File: src/rtl/mem_stage_lsu_if.sv
// Data-memory req/ack bus between the MEM stage (master) and data memory (slave).
interface mem_stage_lsu_if;
  logic        req;
  logic        we;
  logic [31:0] addr;
  logic [31:0] wdata;
  logic [3:0]  be;
  logic [31:0] rdata;
  logic        ack;

  modport master (output req, we, addr, wdata, be, input rdata, ack);
  modport slave  (input req, we, addr, wdata, be, output rdata, ack);
endinterface

File: src/rtl/mem_stage_lsu.sv
// RV32I MEM stage: owns the EX/MEM and MEM/WB registers, runs the data-memory req/ack
// transaction (sub-word lanes, sign/zero extension, bus timeout) and registers the branch
// decision. Optional build macro MEM_MISALIGN_TRAP_EN: misaligned half/word accesses skip
// the bus and complete next cycle with a bus error.
module mem_stage_lsu #(
  parameter int unsigned TIMEOUT_CYCLES = 255
) (
  input  logic            clk,
  input  logic            rst,
  input  logic            valid_i,
  input  logic [2:0]      crt_mem_i,
  input  logic [1:0]      crt_wb_i,
  input  logic [2:0]      funct3_i,
  input  logic [31:0]     alu_result_i,
  input  logic [31:0]     dato_b_i,
  input  logic [31:0]     pc_next_i,
  input  logic            zero_i,
  input  logic [4:0]      inst_i,
  output logic            stall_o,
  output logic            branch_taken_o,
  output logic [31:0]     pc_target_o,
  mem_stage_lsu_if.master dmem,
  output logic            valid_o,
  output logic            reg_write_o,
  output logic [31:0]     wb_data_o,
  output logic [4:0]      inst_o,
  output logic            bus_err_o
);

  localparam int unsigned XLEN  = 32;
  localparam int unsigned CNT_W = 16;
  localparam int unsigned RD_W  = 5;
  localparam int unsigned BE_W  = 4;
  localparam logic [CNT_W-1:0] CNT_LAST = CNT_W'(TIMEOUT_CYCLES - 1);

  typedef enum logic [0:0] {
    ST_IDLE = 1'b0,
    ST_REQ  = 1'b1
  } state_e;

  state_e            state_q;
  logic [CNT_W-1:0]  cnt_q;

  // EX/MEM register (held while the access is in flight)
  logic [XLEN-1:0]   addr_q;
  logic [XLEN-1:0]   wdata_q;
  logic [BE_W-1:0]   be_q;
  logic [2:0]        f3_q;
  logic              we_q;
  logic              rw_q;
  logic              m2r_q;
  logic [RD_W-1:0]   rd_q;
  logic              req_q;

  // MEM/WB register and branch outputs
  logic              valid_q;
  logic              reg_write_q;
  logic [XLEN-1:0]   wb_data_q;
  logic [RD_W-1:0]   inst_q;
  logic              bus_err_q;
  logic              branch_taken_q;
  logic [XLEN-1:0]   pc_target_q;

  logic              is_mem_c;
  logic              misalign_c;

  // Byte enables from access size and low address bits; misaligned sizes fall back to
  // the natural lane (half uses a[1], word uses lane 0).
  function automatic logic [BE_W-1:0] lane_be(input logic [2:0] f3, input logic [1:0] a);
    case (f3[1:0])
      2'b00:   lane_be = BE_W'(4'b0001 << a);
      2'b01:   lane_be = BE_W'(4'b0011 << {a[1], 1'b0});
      default: lane_be = 4'b1111;
    endcase
  endfunction

  // Store data replicated across all lanes so any byte enable picks the right bytes.
  function automatic logic [XLEN-1:0] lane_wdata(input logic [2:0] f3, input logic [XLEN-1:0] b);
    case (f3[1:0])
      2'b00:   lane_wdata = {4{b[7:0]}};
      2'b01:   lane_wdata = {2{b[15:0]}};
      default: lane_wdata = b;
    endcase
  endfunction

  // Pick the addressed byte/half lane of the read word and sign- or zero-extend it.
  function automatic logic [XLEN-1:0] load_ext(input logic [2:0] f3, input logic [1:0] a,
                                               input logic [XLEN-1:0] rdata);
    logic [7:0]  byte_v;
    logic [15:0] half_v;
    byte_v = 8'(rdata >> {a, 3'b000});
    half_v = a[1] ? rdata[31:16] : rdata[15:0];
    case (f3[1:0])
      2'b00:   load_ext = f3[2] ? {24'h0, byte_v} : {{24{byte_v[7]}}, byte_v};
      2'b01:   load_ext = f3[2] ? {16'h0, half_v} : {{16{half_v[15]}}, half_v};
      default: load_ext = rdata;
    endcase
  endfunction

  // Accepted instruction touches data memory (read, write or both).
  assign is_mem_c = crt_mem_i[0] | crt_mem_i[1];

  // Misalignment detection only exists in the trapping build.
`ifdef MEM_MISALIGN_TRAP_EN
  assign misalign_c = ((funct3_i[1:0] == 2'b01) && alu_result_i[0]) ||
                      (funct3_i[1] && (alu_result_i[1:0] != 2'b00));
`else
  assign misalign_c = 1'b0;
`endif

  // Pipeline control FSM with EX/MEM, MEM/WB and bus output registers.
  always_ff @(posedge clk or posedge rst) begin
    if (rst) begin
      state_q        <= ST_IDLE;
      cnt_q          <= '0;
      addr_q         <= '0;
      wdata_q        <= '0;
      be_q           <= '0;
      f3_q           <= '0;
      we_q           <= 1'b0;
      rw_q           <= 1'b0;
      m2r_q          <= 1'b0;
      rd_q           <= '0;
      req_q          <= 1'b0;
      valid_q        <= 1'b0;
      reg_write_q    <= 1'b0;
      wb_data_q      <= '0;
      inst_q         <= '0;
      bus_err_q      <= 1'b0;
      branch_taken_q <= 1'b0;
      pc_target_q    <= '0;
    end else begin
      valid_q        <= 1'b0;
      reg_write_q    <= 1'b0;
      bus_err_q      <= 1'b0;
      branch_taken_q <= 1'b0;
      case (state_q)
        ST_IDLE: begin
          if (valid_i) begin
            branch_taken_q <= crt_mem_i[2] & zero_i;
            pc_target_q    <= pc_next_i;
            if (!is_mem_c) begin
              valid_q     <= 1'b1;
              reg_write_q <= crt_wb_i[0];
              wb_data_q   <= alu_result_i;
              inst_q      <= inst_i;
            end else if (misalign_c) begin
              valid_q     <= 1'b1;
              bus_err_q   <= 1'b1;
              wb_data_q   <= alu_result_i;
              inst_q      <= inst_i;
            end else begin
              addr_q  <= alu_result_i;
              wdata_q <= lane_wdata(funct3_i, dato_b_i);
              be_q    <= lane_be(funct3_i, alu_result_i[1:0]);
              f3_q    <= funct3_i;
              we_q    <= crt_mem_i[1];
              rw_q    <= crt_wb_i[0];
              m2r_q   <= crt_wb_i[1];
              rd_q    <= inst_i;
              req_q   <= 1'b1;
              cnt_q   <= '0;
              state_q <= ST_REQ;
            end
          end
        end
        ST_REQ: begin
          if (dmem.ack) begin
            req_q       <= 1'b0;
            cnt_q       <= '0;
            state_q     <= ST_IDLE;
            valid_q     <= 1'b1;
            reg_write_q <= rw_q & ~we_q;
            wb_data_q   <= (m2r_q && !we_q) ? load_ext(f3_q, addr_q[1:0], dmem.rdata) : addr_q;
            inst_q      <= rd_q;
          end else if (cnt_q == CNT_LAST) begin
            req_q       <= 1'b0;
            cnt_q       <= '0;
            state_q     <= ST_IDLE;
            valid_q     <= 1'b1;
            bus_err_q   <= 1'b1;
            wb_data_q   <= addr_q;
            inst_q      <= rd_q;
          end else begin
            cnt_q <= cnt_q + CNT_W'(1);
          end
        end
        default: begin
          req_q   <= 1'b0;
          state_q <= ST_IDLE;
        end
      endcase
    end
  end

  // Bus side: word-aligned address, everything else straight from the EX/MEM register.
  assign dmem.req   = req_q;
  assign dmem.we    = we_q;
  assign dmem.addr  = {addr_q[31:2], 2'b00};
  assign dmem.wdata = wdata_q;
  assign dmem.be    = be_q;

  // Upstream freezes for exactly the cycles a request is outstanding.
  assign stall_o        = req_q;
  assign branch_taken_o = branch_taken_q;
  assign pc_target_o    = pc_target_q;
  assign valid_o        = valid_q;
  assign reg_write_o    = reg_write_q;
  assign wb_data_o      = wb_data_q;
  assign inst_o         = inst_q;
  assign bus_err_o      = bus_err_q;

endmodule

File: src/flat_wrapper.sv
// flat-port wrapper written by rule: the top's interface ports become plain ports
module mem_stage_lsu_flat 
#(
  parameter int unsigned TIMEOUT_CYCLES = 255
)
  (clk, rst, valid_i, crt_mem_i, crt_wb_i, funct3_i, alu_result_i, dato_b_i, pc_next_i, zero_i, inst_i, stall_o, branch_taken_o, pc_target_o, valid_o, reg_write_o, wb_data_o, inst_o, bus_err_o, dmem_req, dmem_we, dmem_addr, dmem_wdata, dmem_be, dmem_rdata, dmem_ack);
  mem_stage_lsu_if dmem_i ();
  input  logic clk;
  input  logic rst;
  input  logic valid_i;
  input  logic [2:0] crt_mem_i;
  input  logic [1:0] crt_wb_i;
  input  logic [2:0] funct3_i;
  input  logic [31:0] alu_result_i;
  input  logic [31:0] dato_b_i;
  input  logic [31:0] pc_next_i;
  input  logic zero_i;
  input  logic [4:0] inst_i;
  output logic stall_o;
  output logic branch_taken_o;
  output logic [31:0] pc_target_o;
  output logic valid_o;
  output logic reg_write_o;
  output logic [31:0] wb_data_o;
  output logic [4:0] inst_o;
  output logic bus_err_o;
  output wire logic [$bits(dmem_i.req)-1:0] dmem_req;
  output wire logic [$bits(dmem_i.we)-1:0] dmem_we;
  output wire logic [$bits(dmem_i.addr)-1:0] dmem_addr;
  output wire logic [$bits(dmem_i.wdata)-1:0] dmem_wdata;
  output wire logic [$bits(dmem_i.be)-1:0] dmem_be;
  input wire logic [$bits(dmem_i.rdata)-1:0] dmem_rdata;
  input wire logic [$bits(dmem_i.ack)-1:0] dmem_ack;
  assign dmem_req = dmem_i.req;
  assign dmem_we = dmem_i.we;
  assign dmem_addr = dmem_i.addr;
  assign dmem_wdata = dmem_i.wdata;
  assign dmem_be = dmem_i.be;
  assign dmem_i.rdata = dmem_rdata;
  assign dmem_i.ack = dmem_ack;
  mem_stage_lsu #(.TIMEOUT_CYCLES(TIMEOUT_CYCLES)) u_core (.clk(clk), .rst(rst), .valid_i(valid_i), .crt_mem_i(crt_mem_i), .crt_wb_i(crt_wb_i), .funct3_i(funct3_i), .alu_result_i(alu_result_i), .dato_b_i(dato_b_i), .pc_next_i(pc_next_i), .zero_i(zero_i), .inst_i(inst_i), .stall_o(stall_o), .branch_taken_o(branch_taken_o), .pc_target_o(pc_target_o), .dmem(dmem_i), .valid_o(valid_o), .reg_write_o(reg_write_o), .wb_data_o(wb_data_o), .inst_o(inst_o), .bus_err_o(bus_err_o));
endmodule
File: config.mk
export PLATFORM = ihp-sg13g2
export DESIGN_NAME = mem_stage_lsu_flat
export DESIGN_NICKNAME = d
export VERILOG_FILES = /design/src/rtl/mem_stage_lsu_if.sv /design/src/rtl/mem_stage_lsu.sv /design/src/flat_wrapper.sv
export SDC_FILE = /design/constraint.sdc
export NUM_CORES = 1
export LEC_CHECK = 0
export ABC_CLOCK_PERIOD_IN_PS = 6700
export BUFFER_PORTS_ARGS = -buffer_cell sg13g2_buf_4
export CAP_MARGIN = 30
export CORE_MARGIN = 20
export CORE_UTILIZATION = 30
export DETAILED_ROUTE_END_ITERATION = 10
export GPL_TIMING_DRIVEN = 0
export PLACE_DENSITY = 0.53
export SETUP_SLACK_MARGIN = 0.15
export SLEW_MARGIN = 20
export SYNTH_ARGS = -nofsm -noshare
export SYNTH_HDL_FRONTEND = slang
export SYNTH_SLANG_ARGS = --single-unit
File: constraint.sdc
create_clock -name clk -period 6.7 [get_ports clk]
set_clock_uncertainty 0.05 [all_clocks]
set_input_delay 0.335 -clock clk [delete_from_list [all_inputs] [get_ports clk]]
set_output_delay 0.335 -clock clk [all_outputs]
set_load 0.05 [all_outputs]
==> results of run 1 <==
==> report_power, final <==
part,switching (mW),internal [mW],total (mW)
Combinational,0.711,0.465,1.18
Clock,0.369,0.713,1.08
Sequential,0.0964,1.67,1.77
Total,1.18,2.85,4.03
==> layout by cell type (no fill, tap or decap), drive strengths merged, types with 21 or more instances in the layout <==
cell and n:
nand2 70, mux2 93, a22oi 26, nand4 21, nor2b 53, dfrbpq 170, a221oi 31, nand2b 31
a21o 29, nand3 51, o21ai 80, inv 55, a21oi 51, buf 537
==> stage by stage <==
step	power, mW	hold WS, ns	utilization
6_report	4.03	0.0638	0.428
4_1_cts	4.05	0.0273	0.428
3_3_place_gp	2.95	0.226	0.385
5_1_grt	4.18	0.0160	0.428
2_1_floorplan	2.46	0.217	-
3_5_place_dp	2.96	0.229	0.398
==> how the worst max path moves through the flow <==
stage	endpoint	from	cells past startpoint
2_1_floorplan	u_core.addr_q[0]	rst	1
3_3_place_gp	u_core.addr_q[24]	rst	2
3_5_place_dp	u_core.dmem.wdata[3]	crt_mem_i[0]	9
4_1_cts	u_core.dmem.wdata[2]	u_core.state_q	9
5_1_grt	u_core.dmem.wdata[2]	u_core.state_q	9
6_report	u_core.dmem.wdata[2]	u_core.state_q	9
==> registers in the layout, summed over array words and instances (netlist names) <==
register	flops
u_core.valid_o	1
u_core.addr_q	32
u_core.cnt_q	16
u_core.rd_q	5
u_core.dmem.be	4
u_core.f3_q	3
u_core.rw_q	1
u_core.pc_target_o	32
u_core.dmem.wdata	32
u_core.bus_err_o	1
u_core.reg_write_o	1
u_core.m2r_q	1
u_core.dmem.req	1
u_core.inst_o	5
u_core.branch_taken_o	1
u_core.dmem.we	1
u_core.wb_data_o	32
u_core.state_q	1
==> layout make-up <==
class / count / area share
tie cells: 2 / 0.000651
flip-flops and latches: 170 / 0.374
clock inverters: 10 / 0.00244
plain buffers: 109 / 0.0382
repair buffers: 379 / 0.217
inverters: 45 / 0.0110
clock buffers: 49 / 0.0675
multi-input cells: 589 / 0.290
==> critical path, delay by kind of cell (launching register included) <==
kind,cells,cell delay [ns]
and+or+nand+nor,2,0.20
muxes,1,0.23
DFF,1,0.18
buffers and inverters,6,1.21
==> synth_stat cells, drive strengths merged <==
master and count:
and4 1, and2 7, and3 3, nand2 70
xnor2 3, a221oi 31, o21ai 80, nor2b 53
buf 109, tielo 1, mux2 93, nand3b 3
a22oi 26, nand2b 31, dfrbpq 170, inv 45
nor2 13, a21oi 51, nor4 5, nand4 21
nor3 12, or2 6, nand3 51, a21o 29
==> cell families (layout without fill, tap and decap cells) <==
logic type                count (synthesis)  in the layout  synth area share
buffers and inverters                   154            592            0.0691
xor gates and xnor gates                  3              3           0.00274
AOI/OAI and AO/OA                       217            217             0.144
DFF                                     170            170             0.524
muxes                                    93             93             0.106
other                                     1              2          0.000457
and+or+nand+nor                         276            276             0.153
==> metal layers <==
metal   wire length, µm  up-vias  part of all wire
Metal1                -     4196                 -
Metal2            24500     3988              0.48
Metal3            25600      235              0.50
Metal4             1420        2             0.028
Metal5                4        -          0.000078
==> impl_metrics.csv, run 1 <==
group,metric,value,unit
worst_setup_path,worstSetupStartpointType,"register",
finish,multi_input_area,6460,µm²
global_routing,gr-total-overflow,0,
finish,instances_no_fill,1353,
timing,drv_fanout,1,
synth,yosysTopAreaCell,"dfrbpq_1",
worst_setup_path,cp_slowest_stage_delay,0.33,ns
min_path,holdPathEnd,"u_core.branch_taken_o",
clock_tree,cts-resized-gates,0,
detailed_routing,routed_wl,51600,µm
worst_setup_path,worst_ep_arrival_time,2.22,ns
synth,ys_seq_area_frac,0.524,
die,die_h,270,µm
die,initial_core_util,0.305,
synth,synth-seq-cells,170,
placement,post_dp_cell_area,20700,µm²
finish,seq_area,8330,µm²
placement,dp_worst_setup_slack,4.51,ns
run,drv_cap,0,
clock_tree,insertion_delay,0.37,ns
detailed_routing,wl_per_cell,38.1,µm
worst_setup_path,cp_cell_sequence,"buf_2 > buf_1 > nor2b_1 > and2_1 > buf_2 > buf_1 > buf_1 > buf_1 > mux2_1",
synth,yosys-top-cells-area,"dfrbpq_1, mux2_1, o21ai_1",
min_path,min_path_type,"input pin to register",
clock_tree,cts.sinks,170,
finish,num-fill-cells,3117,
global_routing,grt_use_metal3,0.161,
power_and_ir_drop,p_leak,2050,nW
worst_setup_path,crit_type,"register to register",
worst_setup_path,regToRegSetupSlack,4.68,ns
finish,drive_gt1_frac,0.259,
synth,netlist_area,15900,µm²
clock_tree,numCtsBuffers,49,
worst_setup_path,r2r_cells,9,
placement,dpl.hpwl,42600,µm
worst_setup_path,critical-path-slowest-cell,"buf_1",
global_routing,top_usage_layer,"Metal2",
global_routing,grt_max_degree,17,
worst_setup_path,r2r-end,"u_core.dmem.wdata[2]",
global_routing,grt_pass1_wl,73400,µm
placement,place_congestion,0.596,
placement,portBuffers,287,
clock_tree,post_cts.repair.setup_buffers,0,
timing,rsz0062_at_grt,"false",
synth,synth_top_area_share,0.524,
timing,fin_tns_setup,0,ns
min_path,hp-start,"crt_mem_i[2]",
clock_tree,h-tree-depth,5,
global_routing,grtUsageTotal,0.0913,
detailed_routing,drt_pass1_iterations,5,
detailed_routing,vias_per_cell,6.22,
die,tap_cells,0,
synth,ys_types,29,
die,die_area,73000,µm²
global_routing,use_metal4,0.00202,
finish,fin_area,22300,µm²
finish,diodes,0,
die,rows,60,
synth,avgSynthCellArea,17.4,µm²
timing,period_minus_slack,2.02,ns
finish,syn_to_final_growth,40.3,%
timing,slew_violations,0,
detailed_routing,ant_nets,0,
clock_tree,clockBufferDepth,3,
worst_setup_path,endpoint_kind,"register",
detailed_routing,drt_iter0_drc,388,
timing,tightest_slew,0.360,ns
timing,setup_violations,0,
clock_tree,cts_hold_buf,0,
clock_tree,cts-root-buf,"buf_8",
worst_setup_path,crit_top_cell,"buf_1",
timing,final-hold-violation-count,0,
detailed_routing,vias,8421,
die,core,52100,µm²
finish,final_nets,1491,
timing,period_share,0.301,
min_path,whs_path_depth,2,
timing,worst_slack,4.68,ns
worst_setup_path,crit_required,6.90,ns
power_and_ir_drop,power_density,181,nW/µm²
clock_tree,cts_tree,"done",
clock_tree,clkSlewWorstSetupHoldPaths,0.03,ns
synth,synth_warnings,1,
die,die_w,270,µm
detailed_routing,drc,0,
die,io_pins,290,
timing,slew_headroom,0.856,
synth,syn_inst,914,
global_routing,grt_pass1_vias,8891,
timing,fmax,496,MHz
placement,dp.cells,1294,
global_routing,grtUsagemetal2,0.207,
global_routing,antenna_found_initial,0,
worst_setup_path,r2r-start,"u_core.state_q",
power_and_ir_drop,ir_drop,3.57,mV
outcome,violations,"max-fanout violations",
worst_setup_path,crit_fanout,8,
outcome,status,"complete, but fails checks",
(Power assumes the default switching activity.)
==> inputs of run 2 (changes only) <==
--- a/config.mk
+++ b/config.mk
@@ -5,14 +5,14 @@
 export SDC_FILE = /design/constraint.sdc
 export NUM_CORES = 1
 export LEC_CHECK = 0
-export ABC_CLOCK_PERIOD_IN_PS = 6700
+export ABC_CLOCK_PERIOD_IN_PS = 1800
 export BUFFER_PORTS_ARGS = -buffer_cell sg13g2_buf_4
 export CAP_MARGIN = 30
 export CORE_MARGIN = 20
 export CORE_UTILIZATION = 30
 export DETAILED_ROUTE_END_ITERATION = 10
 export GPL_TIMING_DRIVEN = 0
-export PLACE_DENSITY = 0.53
+export PLACE_DENSITY = 0.55
 export SETUP_SLACK_MARGIN = 0.15
 export SLEW_MARGIN = 20
 export SYNTH_ARGS = -nofsm -noshare
==> constraint.sdc (replaced) <==
create_clock -name clk -period 1.8 [get_ports clk]
set_clock_uncertainty 0.05 [all_clocks]
set_input_delay 0.09 -clock clk [delete_from_list [all_inputs] [get_ports clk]]
set_output_delay 0.09 -clock clk [all_outputs]
set_load 0.05 [all_outputs]
==> impl_metrics.csv, run 2 (same netlist as run 1, synthesis figures left out) <==
group,metric,value,unit
global_routing,grt_pass1_wl,76500,µm
clock_tree,clockBufferDepth,3,
finish,layout_common_cells,"buf_4, dfrbpq_1, buf_1",
die,tap_cells,0,
worst_setup_path,worstSetupStartpointType,"register",
detailed_routing,drt_iter0_drc,486,
finish,diodes,0,
min_path,min_path_type,"input pin to register",
clock_tree,numCtsBuffers,49,
finish,drive_gt1_frac,0.261,
worst_setup_path,crit_fanout,8,
clock_tree,cts-root-buf,"buf_8",
timing,fin_tns_setup,0,ns
die,initial_core_util,0.305,
timing,fmax,645,MHz
worst_setup_path,regToRegSetupSlack,0.25,ns
timing,slew_headroom,0.860,
detailed_routing,wl_per_cell,36.2,µm
finish,fin_area,24600,µm²
clock_tree,cts_tree,"done",
global_routing,grt_max_degree,17,
die,die_w,270,µm
placement,dp.cells,1293,
worst_setup_path,r2r-end,"u_core.wb_data_o[1]",
clock_tree,clkSlewWorstSetupHoldPaths,0.04,ns
die,die_area,73000,µm²
clock_tree,h-tree-depth,5,
finish,final_nets,1623,
timing,tightest_slew,0.351,ns
timing,setup_violations,0,
die,io_pins,290,
min_path,holdPathEnd,"u_core.cnt_q[14]",
min_path,whs_path_depth,4,
finish,syn_to_final_growth,54.6,%
timing,period_minus_slack,1.55,ns
worst_setup_path,r2r_cells,7,
finish,num-fill-cells,2993,
timing,rsz0062_at_grt,"false",
worst_setup_path,endpoint_kind,"register",
placement,post_dp_cell_area,20700,µm²
detailed_routing,vias,8810,
timing,final-hold-violation-count,0,
worst_setup_path,r2r-start,"u_core.f3_q[0]",
global_routing,grt_pass1_vias,9450,
clock_tree,cts.sinks,170,
global_routing,antenna_found_initial,0,
die,die_h,270,µm
placement,place_congestion,0.597,
finish,final_common_cell,"buf_4",
global_routing,gr-total-overflow,0,
finish,instances_no_fill,1485,
timing,drv_fanout,1,
timing,period_share,0.861,
placement,portBuffers,287,
detailed_routing,ant_nets,0,
worst_setup_path,crit_required,2.00,ns
power_and_ir_drop,p_leak,1950,nW
detailed_routing,routed_wl,53700,µm
power_and_ir_drop,power_density,619,nW/µm²
detailed_routing,vias_per_cell,5.93,
worst_setup_path,crit_type,"register to register",
die,rows,60,
timing,slew_violations,0,
global_routing,grtUsageTotal,0.0946,
worst_setup_path,worst_ep_arrival_time,1.75,ns
min_path,hp-start,"dmem_ack",
worst_setup_path,startpoint,"u_core.f3_q[0]",
detailed_routing,drt_pass1_iterations,6,
power_and_ir_drop,ir_drop,12.6,mV
detailed_routing,drc,0,
outcome,status,"complete, but fails checks",
outcome,violations,"max-fanout violations",
run,drv_cap,0,
clock_tree,insertion_delay,0.37,ns
placement,dpl.hpwl,42400,µm
die,core,52100,µm²
power_and_ir_drop,power,15.2,mW
## run 2: changes by cell type in the layout (fill, tap and decap cells not counted)
cell           before  now
a21oi_1            50   49
a21oi_2             1    2
buf_1             189  158
buf_2               8   30
buf_4             289  299
buf_8              35   36
dfrbpq_1          170  168
dfrbpq_2            0    2
dlygate4sd3_1       0  130
inv_1              55   54
inv_4               0    1
## run 2: cell type report
cell class	count	area, µm²	share of cell area
sequential	170	8330	0.339
timing repair buffer	511	7090	0.288
inverter	45	250	0.0102
multi-input combinational	589	6470	0.263
tie	2	14.5	0.000591
clock buffer	49	1500	0.0612
buffer	109	864	0.0351
clock inverter	10	54.4	0.00221
## run 2: worst max-delay path, stage by stage, from the launching register on
cell      delay (ns)
dfrbpq_1        0.19
buf_1           0.10
buf_1           0.17
nor2b_1         0.30
mux2_1          0.23
a221oi_1        0.14
o21ai_1         0.10
mux2_1          0.13
## run 2: what timing repair did
| item | CTS | global route |
|---|---|---|
| setup endpoints to repair | 94 | 109 |
| resized for setup | 20 | 28 |
| pin swaps | 2 | 3 |
| setup buffers | 3 | 0 |
| hold buffers | 130 | 0 |
| endpoints found under the hold margin | 145 | 0 |
## run 2: worst max-delay path by stage
stage	slack, ns	cells past startpoint	endpoint
final	0.25	7	u_core.wb_data_o[1]
after global routing	0.15	9	u_core.addr_q[13]
after CTS	0.16	10	u_core.cnt_q[4]
after detailed placement	-0.21	9	u_core.dmem.wdata[1]
after global placement	0.15	2	u_core.addr_q[28]
after floorplan	0.50	8	u_core.wb_data_o[7]
## run 2: routing by layer
layer / vias to the layer above / wire, µm / global-route usage
Metal2: 4134 / 26300 / 0.219
Metal4: 8 / 1490 / 0.00255
Metal1: 4444 / - / -
Metal3: 224 / 26000 / 0.163
Metal5: - / 13 / 0
## run 2: report_power, final
group / total [mW] / internal [mW] / switching, mW
registers: 6.59 / 6.23 / 0.361
clock network: 4.00 / 2.65 / 1.35
logic: 4.63 / 1.92 / 2.70
## run 2: metrics by stage
| step | util | hold WS (ns) | setup WS, ns |
|---|---|---|---|
| global route | 0.471 | 0.0190 | 0.151 |
| global placement | 0.385 | 0.206 | 0.148 |
| detailed placement | 0.398 | 0.202 | -0.208 |
| floorplan | - | 0.130 | 0.496 |
| CTS | 0.470 | 0.00214 | 0.156 |
| finish | 0.471 | 0.0292 | 0.250 |
==> inputs of run 3 (changes only) <==
--- a/config.mk
+++ b/config.mk
@@ -6,7 +6,7 @@
 export NUM_CORES = 1
 export LEC_CHECK = 0
 export ABC_CLOCK_PERIOD_IN_PS = 1800
-export BUFFER_PORTS_ARGS = -buffer_cell sg13g2_buf_4
+export BUFFER_PORTS_ARGS = -buffer_cell sg13g2_buf_2
 export CAP_MARGIN = 30
 export CORE_MARGIN = 20
 export CORE_UTILIZATION = 30
==> impl_metrics.csv, run 3 (same netlist as run 1, synthesis figures left out) <==
group,metric,value,unit
outcome,status,"complete, but fails checks",
outcome,violations,"max-fanout violations",
finish,layout_common_cells,"buf_2, dfrbpq_1, buf_1",
clock_tree,h-tree-depth,5,
clock_tree,cts_tree,"done",
run,drv_cap,0,
global_routing,antenna_found_initial,0,
finish,fin_area,23000,µm²
detailed_routing,routed_wl,53300,µm
placement,dp.cells,1294,
worst_setup_path,crit_required,2.01,ns
timing,worst_slack,0.229,ns
die,die_h,270,µm
placement,place_congestion,0.601,
die,io_pins,290,
global_routing,grt_pass1_wl,75800,µm
timing,setup_violations,0,
clock_tree,insertion_delay,0.38,ns
finish,syn_to_final_growth,44.4,%
clock_tree,clkSlewWorstSetupHoldPaths,0.04,ns
finish,drive_gt1_frac,0.261,
worst_setup_path,crit_type,"register to register",
timing,rsz0062_at_grt,"false",
worst_setup_path,endpoint_kind,"register",
power_and_ir_drop,power_density,644,nW/µm²
timing,tightest_slew,0.354,ns
detailed_routing,vias_per_cell,5.99,
power_and_ir_drop,power,14.8,mW
power_and_ir_drop,ir_drop,15.7,mV
clock_tree,cts-root-buf,"buf_8",
finish,diodes,0,
detailed_routing,ant_nets,0,
timing,fin_tns_setup,0,ns
min_path,min_path_type,"input pin to register",
timing,period_minus_slack,1.57,ns
global_routing,gr-total-overflow,0,
die,die_area,73000,µm²
timing,fmax,637,MHz
clock_tree,numCtsBuffers,49,
die,die_w,270,µm
detailed_routing,wl_per_cell,36.0,µm
die,core,52100,µm²
global_routing,grtUsageTotal,0.0937,
placement,portBuffers,287,
clock_tree,clockBufferDepth,3,
die,rows,60,
placement,dp_worst_setup_slack,-0.224,ns
detailed_routing,drc,0,
global_routing,grt_max_degree,17,
clock_tree,cts.sinks,170,
worst_setup_path,worst_ep_arrival_time,1.78,ns
finish,final_nets,1619,
worst_setup_path,worstSetupStartpointType,"register",
die,initial_core_util,0.305,
timing,period_share,0.873,
placement,dpl.hpwl,41700,µm
finish,instances_no_fill,1481,
global_routing,grt_pass1_vias,9340,
timing,final-hold-violation-count,0,
power_and_ir_drop,p_leak,2000,nW
worst_setup_path,crit_fanout,8,
detailed_routing,drt_iter0_drc,490,
placement,post_dp_cell_area,19200,µm²
timing,drv_fanout,1,
die,tap_cells,0,
finish,fin_util,0.440,
finish,final_common_cell,"buf_2",
detailed_routing,drt_pass1_iterations,4,
timing,slew_violations,0,
timing,worst_hold_slack,0.0402,ns
timing,slew_headroom,0.859,
detailed_routing,vias,8870,
==> run 3: cell count changes in the layout (fill, tap and decap cells not counted), moves of 3 or more <==
cell           previous run  this run
buf_4                   299        14
dlygate4sd3_1           130       126
buf_2                    30       313
buf_1                   158       161
==> run 3: area by class of cell <==
class	instances	area, µm²
plain buffers	109	865
clock buffers	49	1500
clock inverters	10	54.4
fillers	3135	29200
inverters	45	250
multi-input cells	589	6490
flip-flops and latches	170	8330
tie cells	2	14.5
repair buffers	507	5450
==> run 3: worst paths after layout <==
check / start / to / slack [ns] / cells past startpoint
setup / recovery: u_core.addr_q[1] / u_core.wb_data_o[6] / 0.23 / 8
hold / removal: dmem_rdata[21] / u_core.wb_data_o[21] / 0.04 / 5
setup reg to reg: u_core.addr_q[1] / u_core.wb_data_o[6] / 0.23 / 8
hold reg to reg: u_core.dmem.wdata[24] / u_core.dmem.wdata[24] / 0.23 / 2
max in group asynchronous: rst / u_core.dmem.wdata[6] / 0.78 / 6
min in group asynchronous: rst / u_core.cnt_q[10] / 0.07 / 3
==> run 3: report_power, final <==
group,switching [mW],internal [mW]
combinational,2.70,1.51
sequential,0.342,6.23
clock,1.34,2.65
total,4.38,10.4
==> run 3: critical path, cell delays in order (launching register included) <==
cell      delay (ns)
dfrbpq_1        0.23
buf_1           0.13
buf_2           0.15
buf_1           0.11
buf_1           0.19
a21o_1          0.16
a22oi_1         0.06
a221oi_1        0.22
mux2_1          0.14
==> run 3: what timing repair did <==
action,CTS,global route
pin swaps,2,4
endpoints found under the hold margin,146,0
hold buffers,126,0
setup endpoints to repair,102,85
setup buffers,2,0
resized for setup,26,21
==> run 3: metal layers <==
layer	GRT usage	routed length (µm)
Metal2	0.221	26000
Metal3	0.159	25500
Metal4	0.00160	1790
Metal5	0	0
